[config.mk]
export PLATFORM = ihp-sg13g2
export DESIGN_NAME = apb_transfer_ctrl_flat
export DESIGN_NICKNAME = d
export VERILOG_FILES = /design/src/rtl/apb_ctrl_pkg.sv /design/src/rtl/apb_transfer_ctrl_if.sv /design/src/rtl/apb_addr_decode.sv /design/src/rtl/apb_transfer_ctrl.sv /design/src/flat_wrapper.sv
export SDC_FILE = /design/constraint.sdc
export NUM_CORES = 1
export LEC_CHECK = 0
export BUFFER_PORTS_ARGS = -buffer_cell sg13g2_buf_2
export CAP_MARGIN = 20
export CELL_PAD_IN_SITES_DETAIL_PLACEMENT = 2
export CELL_PAD_IN_SITES_GLOBAL_PLACEMENT = 2
export CORE_MARGIN = 17
export CORE_UTILIZATION = 40
export DETAILED_ROUTE_END_ITERATION = 16
export PLACE_DENSITY_LB_ADDON = 0.12
export RECOVER_POWER = 25
export SLEW_MARGIN = 10
export SYNTH_ARGS = -nofsm -noshare
export SYNTH_HDL_FRONTEND = slang
export SYNTH_HIERARCHICAL = 1
export SYNTH_SLANG_ARGS = --single-unit
[constraint.sdc]
create_clock -name Hclk -period 2.55 [get_ports Hclk]
set_input_delay 0.51 -clock Hclk [delete_from_list [all_inputs] [get_ports Hclk]]
set_output_delay 0.51 -clock Hclk [all_outputs]
set_load 0.1 [all_outputs]
[src/rtl/apb_ctrl_pkg.sv]
// Shared types and constants for the APB transfer controller:
// FSM state encoding, one-hot slave selects and the address decode field.
package apb_ctrl_pkg;

    typedef enum logic [1:0] {
        ST_IDLE   = 2'd0,
        ST_SETUP  = 2'd1,
        ST_ACCESS = 2'd2
    } state_t;

    localparam logic [2:0] SEL_S0   = 3'b001;
    localparam logic [2:0] SEL_S1   = 3'b010;
    localparam logic [2:0] SEL_S2   = 3'b100;
    localparam logic [2:0] SEL_NONE = 3'b000;

    localparam int DEC_HI = 27;
    localparam int DEC_LO = 26;

    // Field value 2'b11 has no slave behind it and maps to SEL_NONE.
    function automatic logic [2:0] decode_sel(input logic [1:0] field);
        logic [2:0] sel;
        case (field)
            2'b00:   sel = SEL_S0;
            2'b01:   sel = SEL_S1;
            2'b10:   sel = SEL_S2;
            default: sel = SEL_NONE;
        endcase
        return sel;
    endfunction

endpackage

[src/rtl/apb_transfer_ctrl_if.sv]
// Bus bundle between the AHB-side requester / APB slave and the controller.
// 'slave' is the controller's view, 'master' is the environment's view.
interface apb_transfer_ctrl_if #(
    parameter int ADDR_W = 32,
    parameter int DATA_W = 32
);
    logic              valid;
    logic              Hwrite;
    logic [ADDR_W-1:0] Haddr;
    logic [DATA_W-1:0] Hwdata;
    logic              Hreadyout;
    logic [DATA_W-1:0] Hrdata;
    logic              Hrvalid;

    logic              Pwrite;
    logic [2:0]        Pselx;
    logic              Penable;
    logic [ADDR_W-1:0] Paddr;
    logic [DATA_W-1:0] Pwdata;
    logic [DATA_W-1:0] Prdata;

    modport slave (
        input  valid, Hwrite, Haddr, Hwdata, Prdata,
        output Hreadyout, Hrdata, Hrvalid,
        output Pwrite, Pselx, Penable, Paddr, Pwdata
    );

    modport master (
        output valid, Hwrite, Haddr, Hwdata, Prdata,
        input  Hreadyout, Hrdata, Hrvalid,
        input  Pwrite, Pselx, Penable, Paddr, Pwdata
    );

endinterface

[src/rtl/apb_addr_decode.sv]
// Combinational peripheral decode: address field -> one-hot select plus
// a flag telling whether any slave lives at that address.
module apb_addr_decode
    import apb_ctrl_pkg::*;
(
    input  logic [1:0] field,
    output logic [2:0] sel,
    output logic       mapped
);

    always_comb begin
        sel    = decode_sel(field);
        mapped = (sel != SEL_NONE);
    end

endmodule

[src/rtl/apb_transfer_ctrl.sv]
// Sequences fixed two-cycle APB SETUP/ACCESS transfers from a one-entry
// pending buffer fed by the AHB side; read data is returned as Hrdata.
module apb_transfer_ctrl
    import apb_ctrl_pkg::*;
#(
    parameter int ADDR_W = 32,
    parameter int DATA_W = 32
) (
    input  logic                Hclk,
    input  logic                Hreset,
    apb_transfer_ctrl_if.slave  bus
);

    state_t            state;
    state_t            stateNext;

    logic              pendVld;
    logic              pendWrite;
    logic [ADDR_W-1:0] pendAddr;
    logic [DATA_W-1:0] pendWdata;
    logic [2:0]        pendSel;

    logic [2:0]        reqSel;
    logic              reqMapped;
    logic              accept;
    logic              loadPend;
    logic              captureRd;

    apb_addr_decode u_decode (
        .field  (bus.Haddr[DEC_HI:DEC_LO]),
        .sel    (reqSel),
        .mapped (reqMapped)
    );

    assign bus.Hreadyout = ~pendVld;
    assign accept        = bus.valid && ~pendVld;

    always_ff @(posedge Hclk) begin
        if (Hreset) begin
            state <= ST_IDLE;
        end else begin
            state <= stateNext;
        end
    end

    // Any edge leaving ACCESS completes a transfer; a waiting request is
    // loaded straight into SETUP so back-to-back transfers have no gap.
    always_comb begin
        stateNext = state;
        loadPend  = 1'b0;
        captureRd = 1'b0;
        case (state)
            ST_IDLE: begin
                if (pendVld) begin
                    stateNext = ST_SETUP;
                    loadPend  = 1'b1;
                end
            end
            ST_SETUP: begin
                stateNext = ST_ACCESS;
            end
            ST_ACCESS: begin
                captureRd = ~bus.Pwrite;
                if (pendVld) begin
                    stateNext = ST_SETUP;
                    loadPend  = 1'b1;
                end else begin
                    stateNext = ST_IDLE;
                end
            end
            default: begin
                stateNext = ST_IDLE;
            end
        endcase
    end

    // Unmapped requests are accepted but never enter the buffer.
    always_ff @(posedge Hclk) begin
        if (Hreset) begin
            pendVld   <= 1'b0;
            pendWrite <= 1'b0;
            pendAddr  <= '0;
            pendWdata <= '0;
            pendSel   <= SEL_NONE;
        end else if (accept && reqMapped) begin
            pendVld   <= 1'b1;
            pendWrite <= bus.Hwrite;
            pendAddr  <= bus.Haddr;
            pendWdata <= bus.Hwdata;
            pendSel   <= reqSel;
        end else if (loadPend) begin
            pendVld   <= 1'b0;
        end
    end

    // Paddr/Pwdata/Pwrite keep their last values while idle.
    always_ff @(posedge Hclk) begin
        if (Hreset) begin
            bus.Pwrite  <= 1'b0;
            bus.Pselx   <= SEL_NONE;
            bus.Penable <= 1'b0;
            bus.Paddr   <= '0;
            bus.Pwdata  <= '0;
            bus.Hrdata  <= '0;
            bus.Hrvalid <= 1'b0;
        end else begin
            bus.Hrvalid <= captureRd;
            if (captureRd) begin
                bus.Hrdata <= bus.Prdata;
            end
            if (loadPend) begin
                bus.Pselx   <= pendSel;
                bus.Pwrite  <= pendWrite;
                bus.Paddr   <= pendAddr;
                bus.Pwdata  <= pendWdata;
                bus.Penable <= 1'b0;
            end else if (state == ST_SETUP) begin
                bus.Penable <= 1'b1;
            end else if (state == ST_ACCESS) begin
                bus.Pselx   <= SEL_NONE;
                bus.Penable <= 1'b0;
            end
        end
    end

endmodule

[src/flat_wrapper.sv]
// flat-port wrapper written by rule: the top's interface ports become plain ports
module apb_transfer_ctrl_flat import apb_ctrl_pkg::*;
#(
    parameter int ADDR_W = 32,
    parameter int DATA_W = 32
)
  (Hclk, Hreset, bus_valid, bus_Hwrite, bus_Haddr, bus_Hwdata, bus_Prdata, bus_Hreadyout, bus_Hrdata, bus_Hrvalid, bus_Pwrite, bus_Pselx, bus_Penable, bus_Paddr, bus_Pwdata);
  apb_transfer_ctrl_if #(.ADDR_W(ADDR_W), .DATA_W(DATA_W)) bus_i ();
  input  logic Hclk;
  input  logic Hreset;
  input wire logic [$bits(bus_i.valid)-1:0] bus_valid;
  input wire logic [$bits(bus_i.Hwrite)-1:0] bus_Hwrite;
  input wire logic [$bits(bus_i.Haddr)-1:0] bus_Haddr;
  input wire logic [$bits(bus_i.Hwdata)-1:0] bus_Hwdata;
  input wire logic [$bits(bus_i.Prdata)-1:0] bus_Prdata;
  output wire logic [$bits(bus_i.Hreadyout)-1:0] bus_Hreadyout;
  output wire logic [$bits(bus_i.Hrdata)-1:0] bus_Hrdata;
  output wire logic [$bits(bus_i.Hrvalid)-1:0] bus_Hrvalid;
  output wire logic [$bits(bus_i.Pwrite)-1:0] bus_Pwrite;
  output wire logic [$bits(bus_i.Pselx)-1:0] bus_Pselx;
  output wire logic [$bits(bus_i.Penable)-1:0] bus_Penable;
  output wire logic [$bits(bus_i.Paddr)-1:0] bus_Paddr;
  output wire logic [$bits(bus_i.Pwdata)-1:0] bus_Pwdata;
  assign bus_i.valid = bus_valid;
  assign bus_i.Hwrite = bus_Hwrite;
  assign bus_i.Haddr = bus_Haddr;
  assign bus_i.Hwdata = bus_Hwdata;
  assign bus_i.Prdata = bus_Prdata;
  assign bus_Hreadyout = bus_i.Hreadyout;
  assign bus_Hrdata = bus_i.Hrdata;
  assign bus_Hrvalid = bus_i.Hrvalid;
  assign bus_Pwrite = bus_i.Pwrite;
  assign bus_Pselx = bus_i.Pselx;
  assign bus_Penable = bus_i.Penable;
  assign bus_Paddr = bus_i.Paddr;
  assign bus_Pwdata = bus_i.Pwdata;
  apb_transfer_ctrl #(.ADDR_W(ADDR_W), .DATA_W(DATA_W)) u_core (.Hclk(Hclk), .Hreset(Hreset), .bus(bus_i));
endmodule
==> reports/results.ini, run 1 <==
[run_status]
outcome=finished, violations left
failed_checks=fanout limit

[detailed_routing]
drt-pass1-iter-count=4
wire_per_inst_um=27.9
wl_metal2_mm=18.3
dr_wl_metal4_um=90
drt-total-wl_mm=31.8
vias=5611
route.metal3.wl_mm=13.4
first_iter_violations=194
ant_nets=0
vias_per_cell=4.93
drc=0

[place]
dpl_cell_area_mm2=0.0169
hpwlAfterDp_mm=24.8
globalplace.congestion=0.520
io_buffers=202
post-place-ws_ps=671

[layout]
layout-drive-gt1-share=0.184
seq_area_mm2=0.00848
antennaDiodeCount=0
fillers=2081
layout.nets=1228
multi_input_area_mm2=0.00477
area.growth.synth_to_final_pct=32.1
final_cell_area_mm2=0.0184

[cts]
cts.reportedPaths.clkPinSlew_ps=30
cts_tree=built
insertion_delay_ps=370
cts-root-buf=buf_8
cts.sinks=173
ctsHoldBuffers=0
postCtsSetupRepairBufs=0
post_cts_resized=0
cts_buffers=49
clockBufferDepth=3
ctsHtreeMaxLevel=5

[pwr]
power_mw=7.08
leakage_nw=1030
cellPowerDensity_mw_per_mm2=385
ir_worst_vdd_uv=12100

[worst_setup_path]
critPathRequiredTime_ps=2790
worst_setup_path_start_kind=flip-flop
cp.arrival_ps=1780
cp_max_fo=8
cp-end-kind=flip-flop
critPathMaxStageDelay_ps=310
crit_chain=buf_1 -> nor2b_1 -> buf_1 -> buf_2 -> buf_1 -> nand2_1 -> a21oi_1
slowest_stage=nor2b_1
path_class=reg2reg
crit_top_cell=buf_1

[synthesis]
yosysWarningCount=5
syn_area_per_cell_um2=20.4
synth_cell_types=16
synth_seq_cells=173
syn_inst=681
ys_seq_area_frac=0.609
syn_area_mm2=0.0139

[global_routing]
grt_pass1_vias=6525
grt_max_degree=17
antenna_found_initial=0
grt_use_total=0.0882
grt_pass1_wl_mm=48.5
overflow=0

[timing]
fin_ws_ps=1010
hold_slack_ps=279
max_freq_mhz=650
slew_violations=0
fin_crit_ps=1540
setup_tns_ps=0
tightestPinTransition_ps=631
clock_skew_ps=8.43
setup_viol=0
timing.max_slew.rel_slack=0.748
fin_crit_sh=0.603
hold_violations=0
rsz0062_at_grt=false
drv_fanout=1

[floorplanning]
fp.dieArea_mm2=0.0486
die_h_um=220
num_rows=48
die_w_um=220
nWellTaps=0
io_pins=203
core_mm2=0.0337
initial_utilization=0.413

[job]
max_cap_viol_count=0

[hold_path]
hp-class=reg2reg

## synth_stat cells
| cell type | instances | area share |
|---|---|---|
| nor3_1 | 2 | 0.0013 |
| nand3b_1 | 1 | 0.00091 |
| a21oi_1 | 70 | 0.046 |
| buf_1 | 16 | 0.0083 |
| nand2b_1 | 1 | 0.00065 |
| buf_8 | 10 | 0.017 |
| buf_2 | 13 | 0.0085 |
| nand2_1 | 136 | 0.071 |
| buf_4 | 12 | 0.013 |
| tiehi | 1 | 0.00052 |
| nor2_1 | 3 | 0.0016 |
| nor2b_1 | 136 | 0.089 |
| inv_1 | 3 | 0.0012 |
| dfrbpq_1 | 173 | 0.61 |
| mux2_1 | 100 | 0.13 |
| o21ai_1 | 4 | 0.0026 |
## final timing paths
check,from,end,slack [ps],depth (start not counted)
worst min register to register,u_core/state[1],u_core/state[1],280,1
worst max-delay path,u_core/state[0],u_core/bus.Paddr[0],1010,7
worst min-delay path,u_core/state[1],u_core/state[1],280,1
worst max register to register,u_core/state[0],u_core/bus.Paddr[0],1010,7
## cell families after synthesis
group / synth area share
AOI/OAI and AO/OA: 0.0483
buffers and inverters: 0.0475
DFF: 0.609
muxes: 0.130
other: 0.000522
and+or+nand+nor: 0.164
## per-layer routing
| metal | global-route usage | part of all wire | vias up |
|---|---|---|---|
| Metal1 | - | - | 3102 |
| Metal2 | 0.228 | 0.58 | 2489 |
| Metal3 | 0.135 | 0.42 | 20 |
| Metal4 | 0 | 0.0028 | 0 |
| Metal5 | 0 | 0 | - |
## layout by cell type (no fill, tap or decap)
master / Yosys / layout
nand2_1: 136 / 136
a21oi_1: 70 / 70
nor2b_1: 136 / 136
buf_16: 0 / 16
inv_1: 3 / 16
tiehi: 1 / 173
buf_1: 16 / 114
mux2_1: 100 / 100
nor3_1: 2 / 2
nand2b_1: 1 / 1
buf_8: 10 / 33
nor2_1: 3 / 3
buf_2: 13 / 161
nand3b_1: 1 / 1
dfrbpq_1: 173 / 173
o21ai_1: 4 / 4
## cell type report
cell class / count / share of cell area
multi-input cells: 453 / 0.259
flip-flops and latches: 173 / 0.461
inverters: 3 / 0.000889
clock inverters: 13 / 0.00385
clock buffers: 49 / 0.0818
repair buffers: 275 / 0.124
tie cells: 173 / 0.0683
## registers in the layout, summed over array words and instances, names as in the netlist
register / count
u_core/bus.Pselx: 3
u_core/pendVld: 1
u_core/state: 2
u_core/pendSel: 3
u_core/pendWrite: 1
u_core/bus.Pwdata: 32
u_core/pendAddr: 32
u_core/bus.Hrvalid: 1
u_core/bus.Paddr: 32
u_core/bus.Hrdata: 32
u_core/pendWdata: 32
u_core/bus.Penable: 1
u_core/bus.Pwrite: 1
## worst max-delay path, delay by kind of cell, from the launching register on
| family | cells | cell delay (ps) |
|---|---|---|
| flops | 1 | 170 |
| simple gates | 2 | 410 |
| compound gates | 1 | 80 |
| buf+inv | 4 | 760 |
## per-stage QoR
step	utilization	instances
after floorplan	-	853
after detailed placement	0.501	1077
after CTS	0.548	1139
after global placement	0.501	1077
after global routing	0.545	1139
final	0.545	1139
## power breakdown
group,total (mW),switching (mW),internal [mW]
registers,3.82,0.0314,3.79
logic,0.477,0.275,0.202
clock network,2.78,0.907,1.88
Power figures use the tool's default switching activity.
==> run 2, diff against run 1 <==
- CORE_UTILIZATION: 40 -> 33
- clock period: 2.55 -> 1.3 ns (I/O delays scaled with it)
==> reports/results.ini, run 2 (synthesis gave the netlist of run 1 again) <==
[run_status]
outcome=finished, violations left
failed_checks=fanout limit

[cts]
cts_buffers=49  ; unchanged
cts.reportedPaths.clkPinSlew_ps=30  ; about the same
clockBufferDepth=3  ; unchanged
postCtsSetupRepairBufs=0  ; unchanged
ctsHtreeMaxLevel=5  ; unchanged
ctsHoldBuffers=0  ; unchanged
post_cts_resized=0  ; unchanged
cts_tree=built
insertion_delay_ps=380  ; about the same
cts.sinks=173  ; unchanged
cts-root-buf=buf_8

[floorplanning]
initial_utilization=0.339  ; -0.0740
nWellTaps=0  ; unchanged
fp.dieArea_mm2=0.0573  ; +18%
io_pins=203  ; unchanged
core_mm2=0.0411  ; +22%
num_rows=53  ; +10%
die_w_um=239  ; +8.5%
die_h_um=239  ; +8.5%

[global_routing]
grt_max_degree=17  ; unchanged
grt_pass1_wl_mm=49.4  ; +1.9%
antenna_found_initial=0  ; unchanged
grt_use_total=0.0760  ; -0.0122
overflow=0  ; unchanged
grt_pass1_vias=6643  ; +1.8%

[layout]
layout_common_cells=buf_2, dfrbpq_1, tiehi
layout.nets=1247  ; +1.5%
seq_area_mm2=0.00848  ; unchanged
area.growth.synth_to_final_pct=34.2
fillers=2641  ; +27%
multi_input_area_mm2=0.00477  ; unchanged
layout-drive-gt1-share=0.228  ; +0.0436
final_common_cell=buf_2
antennaDiodeCount=0  ; unchanged

[hold_path]
hp-class=in2reg

[place]
globalplace.congestion=0.515  ; -0.92%
io_buffers=202  ; unchanged
hpwlAfterDp_mm=25.3  ; +1.9%

[pwr]
cellPowerDensity_mw_per_mm2=748  ; +94%
leakage_nw=1480  ; +43%
ir_worst_vdd_uv=9040  ; -25%

[detailed_routing]
vias=5725  ; +2.0%
vias_per_cell=4.94  ; +0.36%
wl_metal2_mm=18.0  ; -1.6%
drt-total-wl_mm=32.4  ; +1.9%
route.metal3.wl_mm=14.2  ; +5.6%
dr_wl_metal4_um=229  ; +150%
ant_nets=0  ; unchanged
first_iter_violations=197  ; +1.5%
wire_per_inst_um=28.0  ; +0.20%
drt-pass1-iter-count=4  ; unchanged
drc=0  ; unchanged

[timing]
clock_skew_ps=22.3  ; +13.9 ps
max_freq_mhz=856
slew_violations=0  ; unchanged
setup_tns_ps=0  ; unchanged
fin_crit_ps=1170
rsz0062_at_grt=false
drv_fanout=1  ; unchanged
fin_crit_sh=0.898
timing.max_slew.rel_slack=0.828  ; +0.0797
setup_viol=0  ; unchanged
hold_violations=0  ; unchanged
tightestPinTransition_ps=431  ; -200 ps
hold_slack_ps=136  ; -143 ps

[worst_setup_path]
cp-end-kind=output port
path_class=reg2out
cp_max_fo=6  ; -2
worst_setup_path_start_kind=flip-flop
critPathRequiredTime_ps=1040  ; -1750 ps
cp.arrival_ps=910  ; -870 ps

[job]
max_cap_viol_count=0  ; unchanged

[run 2: changes by cell type in the layout (fill, tap and decap cells not counted), sizes merged]
cell and delta:
buf +19
[run 2: layout make-up]
| type | count | share of cell area |
|---|---|---|
| flip-flops and latches | 173 | 0.454 |
| multi-input cells | 453 | 0.255 |
| repair buffers | 294 | 0.138 |
| clock buffers | 49 | 0.0806 |
| tie cells | 173 | 0.0673 |
| clock inverters | 13 | 0.00379 |
| inverters | 3 | 0.000875 |
[run 2: per-stage QoR]
stage                     total power [mW]  area, um^2  utilization  instances  worst slack (ps)
after floorplan                       8.25       15200            -        853               221
after global placement                8.51       17100        0.417       1096              90.1
after detailed placement              8.53       17100        0.417       1096              61.0
after CTS                             14.1       18700        0.455       1158              76.2
after global routing                  14.4       18700        0.455       1158              52.9
final                                 14.0       18700        0.455       1158               132
[run 2: metal layers]
metal / vias to the layer above / GRT usage / share of wire
Metal5: - / 0 / 0
Metal1: 3137 / - / -
Metal3: 18 / 0.121 / 0.44
Metal2: 2570 / 0.191 / 0.56
Metal4: 0 / 0 / 0.0071
[run 2: worst paths after layout]
path	from	end	slack [ps]	cells after the start
max	u_core/pendVld	bus_Hreadyout	130	2
min	bus_Haddr[30]	u_core/pendAddr[30]	140	3
max reg2reg	u_core/pendVld	u_core/pendAddr[2]	160	5
min reg2reg	u_core/state[1]	u_core/state[1]	280	1
[run 2: where the power goes]
group,total (mW),internal (mW),switching (mW)
clock,5.50,3.68,1.82
combinational,0.966,0.423,0.543
sequential,7.49,7.43,0.0628
[run 2: critical path, stage by stage (launching register included)]
cell,delay (ps)
dfrbpq_1,220
inv_1,90
buf_2,230
==> run 3, diff against run 2 <==
- GPL_TIMING_DRIVEN: default -> 0
- REMOVE_ABC_BUFFERS: default -> 1
==> reports/results.ini, run 3 (synthesis gave the netlist of run 1 again) <==
[run_status]
outcome=finished, violations left
failed_checks=fanout limit

[floorplanning]
num_rows=53  ; unchanged
die_w_um=239  ; unchanged
nWellTaps=0  ; unchanged
die_h_um=239  ; unchanged
initial_utilization=0.339  ; unchanged
fp.dieArea_mm2=0.0573  ; unchanged
core_mm2=0.0411  ; unchanged
io_pins=203  ; unchanged

[pwr]
power_mw=13.9  ; -0.22%
seqPwrFrac=0.537  ; about the same
p_comb_frac=0.070  ; about the same
ir_worst_vdd_uv=18600  ; +110%
intPower_mw=11.5  ; about the same
power.switching_mw=2.39  ; -1.3%
leakage_nw=1480  ; about the same
switching_share=0.172  ; -0.00184
cellPowerDensity_mw_per_mm2=750  ; +0.28%
pwr-share-clk=0.392  ; -0.002

[place]
hpwlAfterDp_mm=24.7  ; -2.4%
io_buffers=202  ; unchanged
dp_cells=1077  ; -1.7%
globalplace.congestion=0.541  ; +5.0%
dpl_cell_area_mm2=0.0169  ; -1.5%

[cts]
cts.sinks=173  ; unchanged
cts_buffers=49  ; unchanged
clockBufferDepth=3  ; unchanged
cts-root-buf=buf_8
ctsHtreeMaxLevel=5  ; unchanged
cts.reportedPaths.clkPinSlew_ps=30  ; about the same
insertion_delay_ps=370  ; about the same
ctsHoldBuffers=0  ; unchanged
cts_tree=built

[detailed_routing]
top_layer=Metal4
drt-total-wl_mm=32.1  ; -0.99%
vias_per_cell=4.90  ; -0.94%
drc=0  ; unchanged
wl_metal2_mm=16.3  ; -9.4%
drt-pass1-iter-count=4  ; unchanged
first_iter_violations=191  ; -3.0%
ant_nets=0  ; unchanged
route.metal3.wl_mm=15.7  ; +11%
wire_per_inst_um=28.1  ; +0.58%
dr_wl_metal4_um=42  ; -82%
vias=5583  ; -2.5%

[layout]
layout_common_cells=buf_2, dfrbpq_1, tiehi
final_cells=1140  ; -1.6%
layout.nets=1229  ; -1.4%
antennaDiodeCount=0  ; unchanged
area.growth.synth_to_final_pct=33.5
final_cell_area_mm2=0.0186  ; -0.51%
final_common_cell=buf_2
multi_input_area_mm2=0.00477  ; unchanged
seq_area_mm2=0.00848  ; unchanged
fillers=2667  ; +0.98%
layout-drive-gt1-share=0.218  ; -0.00956

[worst_setup_path]
cp.buffers_inverters=3  ; +1
critPathMaxStageDelay_ps=240  ; about the same
critPathRequiredTime_ps=1550  ; +510 ps
cp.arrival_ps=1440  ; +530 ps
crit_top_cell=buf_4
cp-end-kind=flip-flop
slowest_stage=dfrbpq_1
worst_setup_path_start_kind=flip-flop
cp_max_fo=8  ; +2
path_class=reg2reg
cpLargestDelayFamily=buffers and inverters
crit_chain=nand3b_1 -> buf_4 -> buf_4 -> buf_2 -> mux2_1 -> nor2b_1

[global_routing]
antenna_found_initial=0  ; unchanged
grt_pass1_vias=6497  ; -2.2%
grt_use_total=0.0748  ; -0.00120
grt_pass1_wl_mm=48.1  ; -2.6%
grt_max_degree=17  ; unchanged
overflow=0  ; unchanged

[timing]
hold_violations=0  ; unchanged
fin_crit_sh=0.913  ; +0.0142
clock_skew_ps=4.24  ; -18.1 ps
fin_crit_ps=1190  ; +18.5 ps
slew_violations=0  ; unchanged
tightestPinTransition_ps=441  ; +10.4 ps
setup_viol=0  ; unchanged
drv_fanout=1  ; unchanged
timing.max_slew.rel_slack=0.824  ; -0.00415
max_freq_mhz=843  ; -1.6%

[job]
max_cap_viol_count=0  ; unchanged

[hold_path]
hp-class=in2reg

## run 3: changes by cell type in the layout (fill, tap and decap cells not counted), sizes merged
cell / before / now
buf: 343 / 325
## run 3: metal layers
metal   vias to the layer above  track usage
Metal2                     2473        0.171
Metal1                     3100            -
Metal4                        0            0
Metal3                       10        0.132
Metal5                        -            0
## run 3: final timing paths
kind | slack, ps | cells after the start | from | end
worst max-delay path | 110 | 6 | u_core/pendVld | u_core/pendAddr[13]
worst max register to register | 110 | 6 | u_core/pendVld | u_core/pendAddr[13]
worst min register to register | 290 | 2 | u_core/pendWdata[17] | u_core/bus.Pwdata[17]
worst min-delay path | 150 | 3 | bus_Prdata[15] | u_core/bus.Hrdata[15]
## run 3: area by class of cell
type                    count  area share
tie cells                 173      0.0676
clock inverters            13     0.00381
clock buffers              49      0.0810
multi-input cells         453       0.257
inverters                   3    0.000879
flip-flops and latches    173       0.456
repair buffers            276       0.134
## run 3: what timing repair did
action | 4_1_cts | 5_1_grt
setup buffers | 2 | 0
endpoints found under the hold margin | 0 | 0
gates resized for setup | 31 | 18
setup endpoints to repair | 120 | 81
## run 3: through the flow
stage | setup TNS [ps] | setup WS (ps) | hold WS [ps] | util
finish | 0 | 114 | 146 | 0.452
global route | -30.9 | -15.5 | 111 | 0.452
CTS | 0 | 7.05 | 118 | 0.452
detailed placement | -32070 | -388 | 285 | 0.411
global placement | -451130 | -3470 | 266 | 0.398
floorplan | -199390 | -1700 | 246 | -
## run 3: power by group through the flow
stage	combinational, mW	sequential (mW)	clock, mW
detailed placement	0.956	7.55	0
global route	1.07	7.50	5.84
global placement	1.04	7.55	0
CTS	0.978	7.49	5.58
finish	0.977	7.49	5.47
floorplan	0.496	7.71	0
## run 3: worst min-delay path, delay by kind of cell
kind                   cells  cell delay, ps
AND/OR/NAND/NOR            1              60
buffers and inverters      1              60
multiplexers               1             100
